`config.mk`:
```
export PLATFORM = ihp-sg13g2
export DESIGN_NAME = rr_decoder_arbiter
export DESIGN_NICKNAME = d
export VERILOG_FILES = /design/src/rtl/rr_decoder_arbiter.sv
export SDC_FILE = /design/constraint.sdc
export NUM_CORES = 1
export LEC_CHECK = 0
export ABC_AREA = 1
export BUFFER_PORTS_ARGS = -buffer_cell sg13g2_buf_1
export CAP_MARGIN = 5
export CORE_UTILIZATION = 40
export CTS_CLUSTER_DIAMETER = 30
export DETAILED_ROUTE_END_ITERATION = 7
export SLEW_MARGIN = 40
export SYNTH_ARGS = -nofsm -noshare
export SYNTH_HDL_FRONTEND = slang
export SYNTH_SLANG_ARGS = --single-unit
export TNS_END_PERCENT = 1
```
`constraint.sdc`:
```
create_clock -name clk -period 1.68 [get_ports clk]
set_clock_uncertainty 0.2 [all_clocks]
set_input_delay 0.336 -clock clk [delete_from_list [all_inputs] [get_ports clk]]
set_output_delay 0.336 -clock clk [all_outputs]
set_load 0.05 [all_outputs]
```
`src/rtl/rr_decoder_arbiter.sv`:
```
// rr_decoder_arbiter: round-robin owner of a shared 2-to-4 decoder with done/withdraw/hold-limit release
module rr_decoder_arbiter #(
   parameter int MAX_HOLD = 8
) (
   input  logic       clk,
   input  logic       rst,
   input  logic [3:0] req,
   input  logic       done,
   output logic       dec_en,
   output logic [1:0] dec_sel,
   output logic [3:0] gnt,
   output logic       busy,
   output logic       timeout
);
   typedef enum logic [1:0] {IDLE, GRANT, RELEASE} state_t;
   state_t     r_state;
   logic       r_dec_en;
   logic       r_timeout;
   logic [1:0] r_dec_sel;
   logic [1:0] r_last;
   logic [3:0] r_gnt;
   logic [7:0] r_cnt;
   logic [1:0] w_win;
   logic       w_limit;
   logic       w_release;
   // scan last+4 down to last+1 so the nearest set bit after last wins
   always_comb begin
      w_win = r_last + 2'd1;
      for (int i = 4; i >= 1; i--)
         if (req[r_last + 2'(i)]) w_win = r_last + 2'(i);
   end
   assign w_limit   = r_cnt == 8'(MAX_HOLD - 1);
   assign w_release = done | ~req[r_dec_sel] | w_limit;
   always_ff @(posedge clk or posedge rst) begin
      if (rst) begin
         r_state   <= IDLE;
         r_dec_en  <= 1'b0;
         r_dec_sel <= 2'd0;
         r_gnt     <= 4'd0;
         r_timeout <= 1'b0;
         r_last    <= 2'd3;
         r_cnt     <= 8'd0;
      end else begin
         r_timeout <= 1'b0;
         case (r_state)
            GRANT: begin
               r_cnt <= (r_cnt == 8'hff) ? r_cnt : r_cnt + 8'd1;
               if (w_release) begin
                  r_state   <= RELEASE;
                  r_dec_en  <= 1'b0;
                  r_gnt     <= 4'd0;
                  r_last    <= r_dec_sel;
                  r_timeout <= w_limit & ~done & req[r_dec_sel];
               end
            end
            default: begin
               r_state <= (|req) ? GRANT : IDLE;
               if (|req) begin
                  r_dec_en  <= 1'b1;
                  r_dec_sel <= w_win;
                  r_gnt     <= 4'b0001 << w_win;
                  r_cnt     <= 8'd0;
               end
            end
         endcase
      end
   end
   assign dec_en  = r_dec_en;
   assign dec_sel = r_dec_sel;
   assign gnt     = r_gnt;
   assign busy    = r_dec_en;
   assign timeout = r_timeout;
endmodule
```
==> results.py, run 1 <==
metrics = {
    "status": {
        "status": "finished clean",
    },
    "sta": {
        "relSlewSlack_pct": 91.2,
        "tns_ns": 0,
        "setup-violations-final": 0,
        "finalWorstPathRequiredPeriod_ns": 1.48,
        "drv_fanout": 0,
        "tightestPinTransition_ns": 0.221,
        "rsz0062_at_grt": "false",
        "report.final.hold_viol_count": 0,
        "clock.fmax_ghz": 0.675,
        "fin_crit_share_pct": 88.2,
        "report.final.slew_viol_count": 0,
    },
    "cts": {
        "clock_sink_count": 20,
        "post_cts_resize_count": 0,
        "cts-root-to-sink-buffers": 2,
        "path_clk_slew_ns": 0.04,
        "clock_latency_ns": 0.18,
        "cts_tree": "done",
        "cts_max_level": 2,
        "post-cts-setup-buffer-count": 0,
        "post_cts_hold_buffer_count": 0,
        "cts_buffers": 5,
        "cell_chosen_for_the_clock_root": "buf_4",
    },
    "global_routing": {
        "grt_remaining_overflow": 0,
        "pin_count_of_the_biggest_net_entering_global_routing": 9,
        "gr-usage-all-layers_pct": 4.55,
        "first_global_vias": 1063,
        "grt_antenna_before_repair": 0,
        "grt_pass1_wl_um": 5760,
    },
    "yosys": {
        "postSynthCellCount": 154,
        "synth_xor_area_share_pct": 1.41,
        "synth_sequential_area_ratio_pct": 47.7,
        "yosys.area.top_type_share_pct": 47.7,
        "yosys.area_share.simple_pct": 34.5,
        "netlist-cell-type-count": 23,
        "ys_seq_elements": 20,
        "yosys.cell_count.top_type": "nand2_1",
        "synth.area.top_cells": "dfrbpq_1 48%, nand2_1 16%, nor2_1 6.0%",
        "mappedNetlistNets": 161,
        "synth.top_cells.by_count": "46 x nand2_1, 20 x dfrbpq_1, 18 x inv_1",
        "yosysWarningCount": 1,
        "synth_comb_area_leader": "simple AND/OR/NAND/NOR gates",
        "post_synth_top_area_cell": "dfrbpq_1",
        "synth-main-ff-cell": "dfrbpq_1",
        "compound_gate_portion_of_the_synthesized_area_pct": 10.4,
        "post_synth_instance_area_um2": 2050,
        "post_synth_mux_area_share_pct": 0,
        "avg_cell_area_syn_um2": 13.3,
    },
    "route": {
        "via_count": 1039,
        "metal4_wire_len_um": 31,
        "routed_wirelength_um": 3410,
        "firstDrtPassIters": 4,
        "viasPerCell": 5.77,
        "drt.antenna.violating_nets": 0,
        "wirelength_metal2_um": 1680,
        "drt-wirelength-per-cell_um": 19.0,
        "route.detailed.drc": 0,
        "drtIter0Drc": 40,
        "dr_wl_metal3_um": 1700,
    },
    "critical_path": {
        "critical_path.startpoint_type": "flop",
        "worstSetupPathType": "flop to flop",
        "worst_setup_path_end_kind": "flop",
        "worst-path-max-fanout": 8,
        "critical_path_required_ns": 1.55,
        "critPathArrivalTime_ns": 1.35,
    },
    "flow_run": {
        "drv.max_cap_violation_count": 0,
    },
    "power_and_ir_drop": {
        "static-leakage-power_nw": 168,
        "pwr_density_cell_nw_per_um2": 862,
        "total_power_mw": 1.96,
        "peakVddDrop_mv": 5.10,
    },
    "placement": {
        "gp_congestion": 0.471,
        "area_after_dpl_um2": 2200,
        "dp_cells": 175,
        "hpwlAfterDp_um": 2720,
        "placement.io_buffers": 15,
    },
    "die": {
        "die-area_um2": 11400,
        "die-height_um": 107,
        "start_util_pct": 42.5,
        "placementRows": 18,
        "floorplan.die.width_um": 107,
        "ios": 16,
        "floorplan.tapcells": 0,
        "total_core_area_um2": 4830,
    },
    "layout": {
        "n_antenna_cell": 0,
        "filler_cell_count": 295,
        "finalNetCount": 189,
        "areaGrowthSynthToFinish_pct": 11.0,
        "drive_above_1_share_pct": 7.78,
        "utilization_pct": 47.1,
        "finalInstanceArea_um2": 2280,
        "fin_cells": 180,
    },
    "hold_path": {
        "holdCritPathClass": "flop to flop",
    },
}
[worst max-delay path: stages, from the launching register on]
cell and delay, ns:
dfrbpq_1 0.25, inv_1 0.14, nor2_1 0.07, nor3_1 0.17, nor2_1 0.08, nand2_1 0.06, nand2_1 0.05, nand2_1 0.04
nand2_1 0.10, nor2b_1 0.10, nand2_1 0.06, nand2_1 0.04
[metrics by stage]
stage	setup slack, ns	hold slack, ns
after floorplan	0.264	0.0717
after global placement	0.199	0.0877
after detailed placement	0.158	0.0873
after CTS	0.187	0.0981
after global routing	0.00824	0.122
final	0.197	0.0974
[sequential cells by signal, indices dropped and copies added, names as in the netlist]
signal and count:
busy 1, r_last 2, r_state 2, r_cnt 8
timeout 1, gnt 4, dec_sel 2
[routing by layer]
layer | GRT usage (%) | part of all wire [%]
Metal2 | 10.4 | 49
Metal3 | 8.01 | 50
Metal4 | 0 | 0.91
Metal5 | 0 | 0
[path summary, 6_finish.rpt]
kind	end	start	depth (start not counted)	slack, ns
max	gnt[2]	r_last[0]	11	0.20
min	r_cnt[1]	r_cnt[1]	2	0.1
max reg2reg	gnt[2]	r_last[0]	11	0.20
min reg2reg	r_cnt[1]	r_cnt[1]	2	0.1
max in group asynchronous	r_cnt[3]	rst	3	0.70
min in group asynchronous	gnt[3]	rst	2	0.31
[final cells by class]
type                       count  area (um^2)  area share [%]
clock buffer                   5         72.6            3.19
inverter                      19          105            4.62
multi-input combinational    113          951            41.8
sequential                    20          980            43.0
timing repair buffer          23          169            7.41
[cells by family (layout without fill, tap and decap cells)]
kind of cell	count (synthesis)	after routing
XOR/XNOR	2	2
flip-flops	20	20
buffers and inverters	21	47
AND/OR/NAND/NOR	88	88
AO/OA/AOI/OAI	23	23
[where the power goes]
group,internal (mW),switching (mW)
combinational,0.263,0.563
sequential,0.843,0.0833
clock,0.109,0.0994
total,1.22,0.746
[cells in the final DEF, fill, tap and decap left out, drive strengths merged]
cell | synthesis | routed
nand3b | 1 | 1
dfrbpq | 20 | 20
o21ai | 11 | 11
buf | 2 | 28
inv | 19 | 19
a21oi | 10 | 10
nor3 | 3 | 3
nand2b | 2 | 2
xor2 | 1 | 1
nor2b | 3 | 3
nand2 | 49 | 49
nand3 | 10 | 10
nand4 | 1 | 1
nor2 | 19 | 19
xnor2 | 1 | 1
a21o | 1 | 1
a22oi | 1 | 1
(Power assumes the default switching activity.)
==> run 2: changes to the inputs <==
==> constraint.sdc (replaced) <==
create_clock -name clk -period 1.68 [get_ports clk]
set_clock_uncertainty 0.2 [all_clocks]
set_input_delay 0.084 -clock clk [delete_from_list [all_inputs] [get_ports clk]]
set_output_delay 0.084 -clock clk [all_outputs]
set_load 0.05 [all_outputs]
==> run 2 against run 1 <==
Compared with the run above:
- clock-buffer cell count unchanged
- routed wire length grew 2.5%
- design area did not move
- maximum frequency shrank 2.2%
- worst setup slack got worse by 0.033 ns
- first-iteration DRC count up 28%
- sequential power is 1% lower
- critical endpoint is now r_cnt[0]
- via count decreased by 0.48%
==> results.py, run 2 (same netlist as run 1, synthesis figures left out) <==
metrics = {
    "placement": {
        "hpwlAfterDp_um": 2720,
        "placement.io_buffers": 15,
        "gp_congestion": 0.467,
        "area_after_dpl_um2": 2180,
    },
    "critical_path": {
        "reg2regPathDepth": 9,
        "worst-path-max-fanout": 5,
        "critPathArrivalTime_ns": 1.37,
        "worst_setup_path_end_kind": "flop",
        "worst_r2r_endpoint": "r_cnt[0]",
        "setup.worst_path.start": "r_cnt[0]",
        "worstSetupPathType": "flop to flop",
        "critical_path.endpoint": "r_cnt[0]",
        "critical_path.startpoint_type": "flop",
        "timing.rr.start": "r_cnt[0]",
        "r2r_slack_ns": 0.16,
        "critical_path_required_ns": 1.53,
    },
    "power_and_ir_drop": {
        "pwr_density_cell_nw_per_um2": 858,
        "seq_power_share_pct": 46.8,
        "total_power_mw": 1.95,
        "total_switching_power_uw": 742,
        "peakVddDrop_mv": 8.34,
        "clockPowerShare_pct": 10.9,
        "comb_power_share_pct": 42.2,
        "static-leakage-power_nw": 168,
        "power.switching_fraction_pct": 38.0,
        "internal-power_mw": 1.21,
    },
    "sta": {
        "relSlewSlack_pct": 90.7,
        "drv_fanout": 0,
        "finalWorstPathRequiredPeriod_ns": 1.52,
        "rsz0062_at_grt": "false",
        "whs_ns": 0.0638,
        "clock.fmax_ghz": 0.660,
        "report.final.slew_viol_count": 0,
        "fin_crit_share_pct": 90.2,
        "tns_ns": 0,
        "tightestPinTransition_ns": 0.233,
        "report.final.hold_viol_count": 0,
        "setup-violations-final": 0,
    },
    "die": {
        "placementRows": 18,
        "total_core_area_um2": 4830,
        "floorplan.die.width_um": 107,
        "floorplan.tapcells": 0,
        "ios": 16,
        "die-height_um": 107,
        "die-area_um2": 11400,
        "start_util_pct": 42.5,
    },
    "layout": {
        "multiInputGateArea_um2": 951,
        "utilization_pct": 47.1,
        "drive_above_1_share_pct": 7.26,
        "filler_cell_count": 298,
        "largest_register_ffs": 8,
        "finalNetCount": 188,
        "finalInstanceArea_um2": 2280,
        "area_occupied_by_registers_um2": 980,
        "final_cell_mix": "46 x nand2_1, 21 x buf_1, 20 x dfrbpq_1",
        "areaGrowthSynthToFinish_pct": 11.0,
        "most_common_cell_after_layout_fill_and_taps_aside": "nand2_1",
        "n_antenna_cell": 0,
        "register_name_with_the_most_flops": "r_cnt",
    },
    "route": {
        "drtIter0Drc": 51,
        "route.detailed.drc": 0,
        "drt-wirelength-per-cell_um": 19.5,
        "viasPerCell": 5.78,
        "drt.antenna.violating_nets": 0,
        "firstDrtPassIters": 4,
        "via_count": 1034,
        "routed_wirelength_um": 3500,
    },
    "global_routing": {
        "grt_antenna_before_repair": 0,
        "grt_pass1_wl_um": 5820,
        "gr-usage-all-layers_pct": 4.77,
        "pin_count_of_the_biggest_net_entering_global_routing": 9,
        "grt_remaining_overflow": 0,
        "first_global_vias": 1023,
    },
    "cts": {
        "clock_latency_ns": 0.19,
        "cts_buffers": 5,
        "cts_max_level": 2,
        "path_clk_slew_ns": 0.04,
        "cell_chosen_for_the_clock_root": "buf_4",
        "cts_tree": "done",
        "cts-root-to-sink-buffers": 2,
        "clock_sink_count": 20,
    },
    "hold_path": {
        "holdCritPathClass": "input port to asynchronous set/reset pin",
    },
    "flow_run": {
        "drv.max_cap_violation_count": 0,
    },
    "status": {
        "status": "finished clean",
    },
}
## run 2: stage by stage
step / instances / worst slack [ns]
floorplan: 154 / 0.264
global placement: 172 / 0.196
detailed placement: 172 / 0.147
CTS: 178 / 0.136
global route: 179 / 0.0141
finish: 179 / 0.164
## run 2: final cells by class
cell class,instances,area share (%)
Clock buffer,5,3.19
Multi-Input combinational cell,113,41.8
Timing Repair Buffer,22,7.41
Sequential cell,20,43.0
Inverter,19,4.62
## run 2: routing by layer
metal   vias up  routed length [um]  global-route usage (%)
Metal4        0                  17                       0
Metal5        -                   0                       0
Metal2      467                1780                    11.4
Metal3       10                1700                    8.04
Metal1      557                   -                       -
## run 2: worst min path at each step
| stage | start | endpoint | slack (ns) |
|---|---|---|---|
| after CTS | rst | r_state[1] | 0.06 |
| final | rst | r_state[1] | 0.06 |
| after floorplan | done | timeout | 0.006 |
| after detailed placement | done | timeout | 0.07 |
| after global placement | done | timeout | 0.07 |
| after global routing | rst | r_state[1] | 0.08 |
## run 2: worst max-delay path, stage by stage, from the launching register on
cell      delay (ns)
dfrbpq_1        0.22
nand3_1         0.18
nor2_2          0.12
nand2_2         0.08
nor2_2          0.08
nand2_2         0.07
o21ai_1         0.17
buf_1           0.12
nand3_1         0.07
o21ai_1         0.06
## run 2: what timing repair did
item / in CTS / in global routing
hold endpoints to repair: 2 / 0
resized for setup: 0 / 0
hold buffers: 1 / 0
setup buffers: 0 / 1
setup endpoints to repair: 0 / 2
## run 2: power by group through the flow
stage,sequential [mW],clock [mW],combinational (mW)
final,0.914,0.213,0.825
after global routing,0.930,0.239,0.937
after global placement,0.923,0,0.796
after floorplan,0.991,0,0.554
after CTS,0.915,0.221,0.823
after detailed placement,0.923,0,0.815
==> run 3: changes to the inputs <==
--- a/config.mk
+++ b/config.mk
@@ -8,9 +8,10 @@
 export ABC_AREA = 1
 export BUFFER_PORTS_ARGS = -buffer_cell sg13g2_buf_1
 export CAP_MARGIN = 5
-export CORE_UTILIZATION = 40
+export CORE_UTILIZATION = 50
 export CTS_CLUSTER_DIAMETER = 30
 export DETAILED_ROUTE_END_ITERATION = 7
+export PLACE_DENSITY = 0.72
 export SLEW_MARGIN = 40
 export SYNTH_ARGS = -nofsm -noshare
 export SYNTH_HDL_FRONTEND = slang
==> constraint.sdc (replaced) <==
create_clock -name clk -period 1.68 [get_ports clk]
set_clock_uncertainty 0.2 [all_clocks]
set_input_delay 0.252 -clock clk [delete_from_list [all_inputs] [get_ports clk]]
set_output_delay 0.252 -clock clk [all_outputs]
set_load 0.05 [all_outputs]
==> run 3 against run 2 <==
Compared with the run above:
- global-route usage grew 0.43 points
- maximum frequency grew 0.48%
- worst hold slack lost 0.011 ns
- power shrank 2.9%
- routed wire length shrank 4.3%
- critical endpoint is now gnt[0]
- largest power group unchanged
==> results.py, run 3 (same netlist as run 1, synthesis figures left out) <==
metrics = {
    "status": {
        "status": "finished clean",
    },
    "die": {
        "ios": 16,
        "die-area_um2": 9810,
        "floorplan.die.width_um": 99.1,
        "start_util_pct": 53.6,
        "placementRows": 16,
        "die-height_um": 99.1,
        "floorplan.tapcells": 0,
        "total_core_area_um2": 3830,
    },
    "sta": {
        "tightestPinTransition_ns": 0.232,
        "rsz0062_at_grt": "false",
        "whs_ns": 0.0532,
        "report.final.slew_viol_count": 0,
        "setup-violations-final": 0,
        "drv_fanout": 0,
        "tns_ns": 0,
        "relSlewSlack_pct": 90.8,
        "setup_slack_ns": 0.171,
        "fin_crit_share_pct": 89.8,
        "finalWorstPathRequiredPeriod_ns": 1.51,
        "clock.fmax_ghz": 0.663,
        "report.final.hold_viol_count": 0,
    },
    "route": {
        "routed_wirelength_um": 3350,
        "firstDrtPassIters": 4,
        "via_count": 1002,
        "route.detailed.drc": 0,
        "drt-wirelength-per-cell_um": 18.8,
        "viasPerCell": 5.63,
        "drtIter0Drc": 56,
        "drt.antenna.violating_nets": 0,
    },
    "layout": {
        "area_occupied_by_registers_um2": 980,
        "final_cell_mix": "46 x nand2_1, 21 x buf_1, 20 x dfrbpq_1",
        "multiInputGateArea_um2": 951,
        "register_name_with_the_most_flops": "r_cnt",
        "areaGrowthSynthToFinish_pct": 8.84,
        "largest_register_ffs": 8,
        "most_common_cell_after_layout_fill_and_taps_aside": "nand2_1",
        "drive_above_1_share_pct": 7.30,
        "filler_cell_count": 219,
        "n_antenna_cell": 0,
        "finalNetCount": 187,
    },
    "global_routing": {
        "pin_count_of_the_biggest_net_entering_global_routing": 9,
        "grt_antenna_before_repair": 0,
        "grt_pass1_wl_um": 5520,
        "gr-usage-metal4_pct": 0,
        "metal2_usage_pct": 11.3,
        "first_global_vias": 1021,
        "gr-usage-metal3_pct": 9.62,
        "global_route.peak_usage_layer": "Metal2",
        "gr-usage-all-layers_pct": 5.20,
        "grt_remaining_overflow": 0,
    },
    "critical_path": {
        "worstSetupPathType": "flop to flop",
        "critical_path_required_ns": 1.55,
        "critical_path.startpoint_type": "flop",
        "worst-path-max-fanout": 8,
        "timing.rr.start": "r_last[0]",
        "setup.worst_path.start": "r_last[0]",
        "reg2regPathDepth": 12,
        "worst_setup_path_end_kind": "flop",
        "worst_r2r_endpoint": "gnt[0]",
        "critPathArrivalTime_ns": 1.38,
        "r2r_slack_ns": 0.17,
    },
    "placement": {
        "placement.io_buffers": 15,
        "gp_congestion": 0.481,
        "hpwlAfterDp_um": 2690,
        "preCtsSetupSlack_ns": 0.156,
    },
    "power_and_ir_drop": {
        "static-leakage-power_nw": 108,
        "total_power_mw": 1.90,
        "peakVddDrop_mv": 8.25,
        "pwr_density_cell_nw_per_um2": 849,
    },
    "cts": {
        "cell_chosen_for_the_clock_root": "buf_2",
        "clock_latency_ns": 0.19,
        "cts_tree": "done",
        "clock_sink_count": 20,
        "post-cts-setup-buffer-count": 0,
        "post_cts_resize_count": 0,
        "cts_buffers": 5,
        "post_cts_hold_buffer_count": 0,
        "path_clk_slew_ns": 0.06,
        "cts-root-to-sink-buffers": 2,
        "cts_max_level": 2,
    },
    "flow_run": {
        "drv.max_cap_violation_count": 0,
    },
    "hold_path": {
        "timing.hold.worst.start": "done",
        "holdCritPathClass": "input port to flop",
        "min_to": "timeout",
        "hold_path_cells": 4,
    },
}
[run 3: layer usage]
| layer | vias to the layer above | wire length [um] |
|---|---|---|
| Metal3 | 14 | 1640 |
| Metal4 | 0 | 45 |
| Metal5 | - | 0 |
| Metal2 | 435 | 1660 |
| Metal1 | 553 | - |
[run 3: final cells by class]
class	count	area share [%]
clock buffers	5	2.03
inverters	19	4.71
multi-input cells	113	42.6
flip-flops and latches	20	43.9
repair buffers	21	6.82
[run 3: stage by stage]
step,utilization (%),instance area [um^2],cells
4_1_cts,58.3,2230,178
2_1_floorplan,-,2050,154
3_5_place_dp,57.1,2190,173
6_report,58.3,2230,178
3_3_place_gp,57.1,2190,173
5_1_grt,58.3,2230,178
[run 3: power breakdown]
group | switching [mW] | internal (mW)
Combinational | 0.572 | 0.256
Sequential | 0.0762 | 0.840
Clock | 0.0928 | 0.0591
[run 3: worst max-delay path, cell delays in order, from the launching register on]
cell and delay (ns):
dfrbpq_1 0.26, buf_1 0.13, xor2_1 0.15, nor2_1 0.09, nor2_1 0.07, nand2_1 0.05
nand2_1 0.05, nand2_1 0.05, nand2_1 0.04, nand2_1 0.11, nor2b_1 0.10, nand2_1 0.06
nand2_1 0.03
[run 3: worst max path at each step]
stage                        end  depth (start not counted)  slack, ns
final                     gnt[0]                         12       0.17
after global routing      gnt[3]                          7       0.02
after CTS                 gnt[0]                         12       0.18
after detailed placement    busy                         10       0.16
after global placement      busy                         10       0.19
after floorplan             busy                          9       0.26
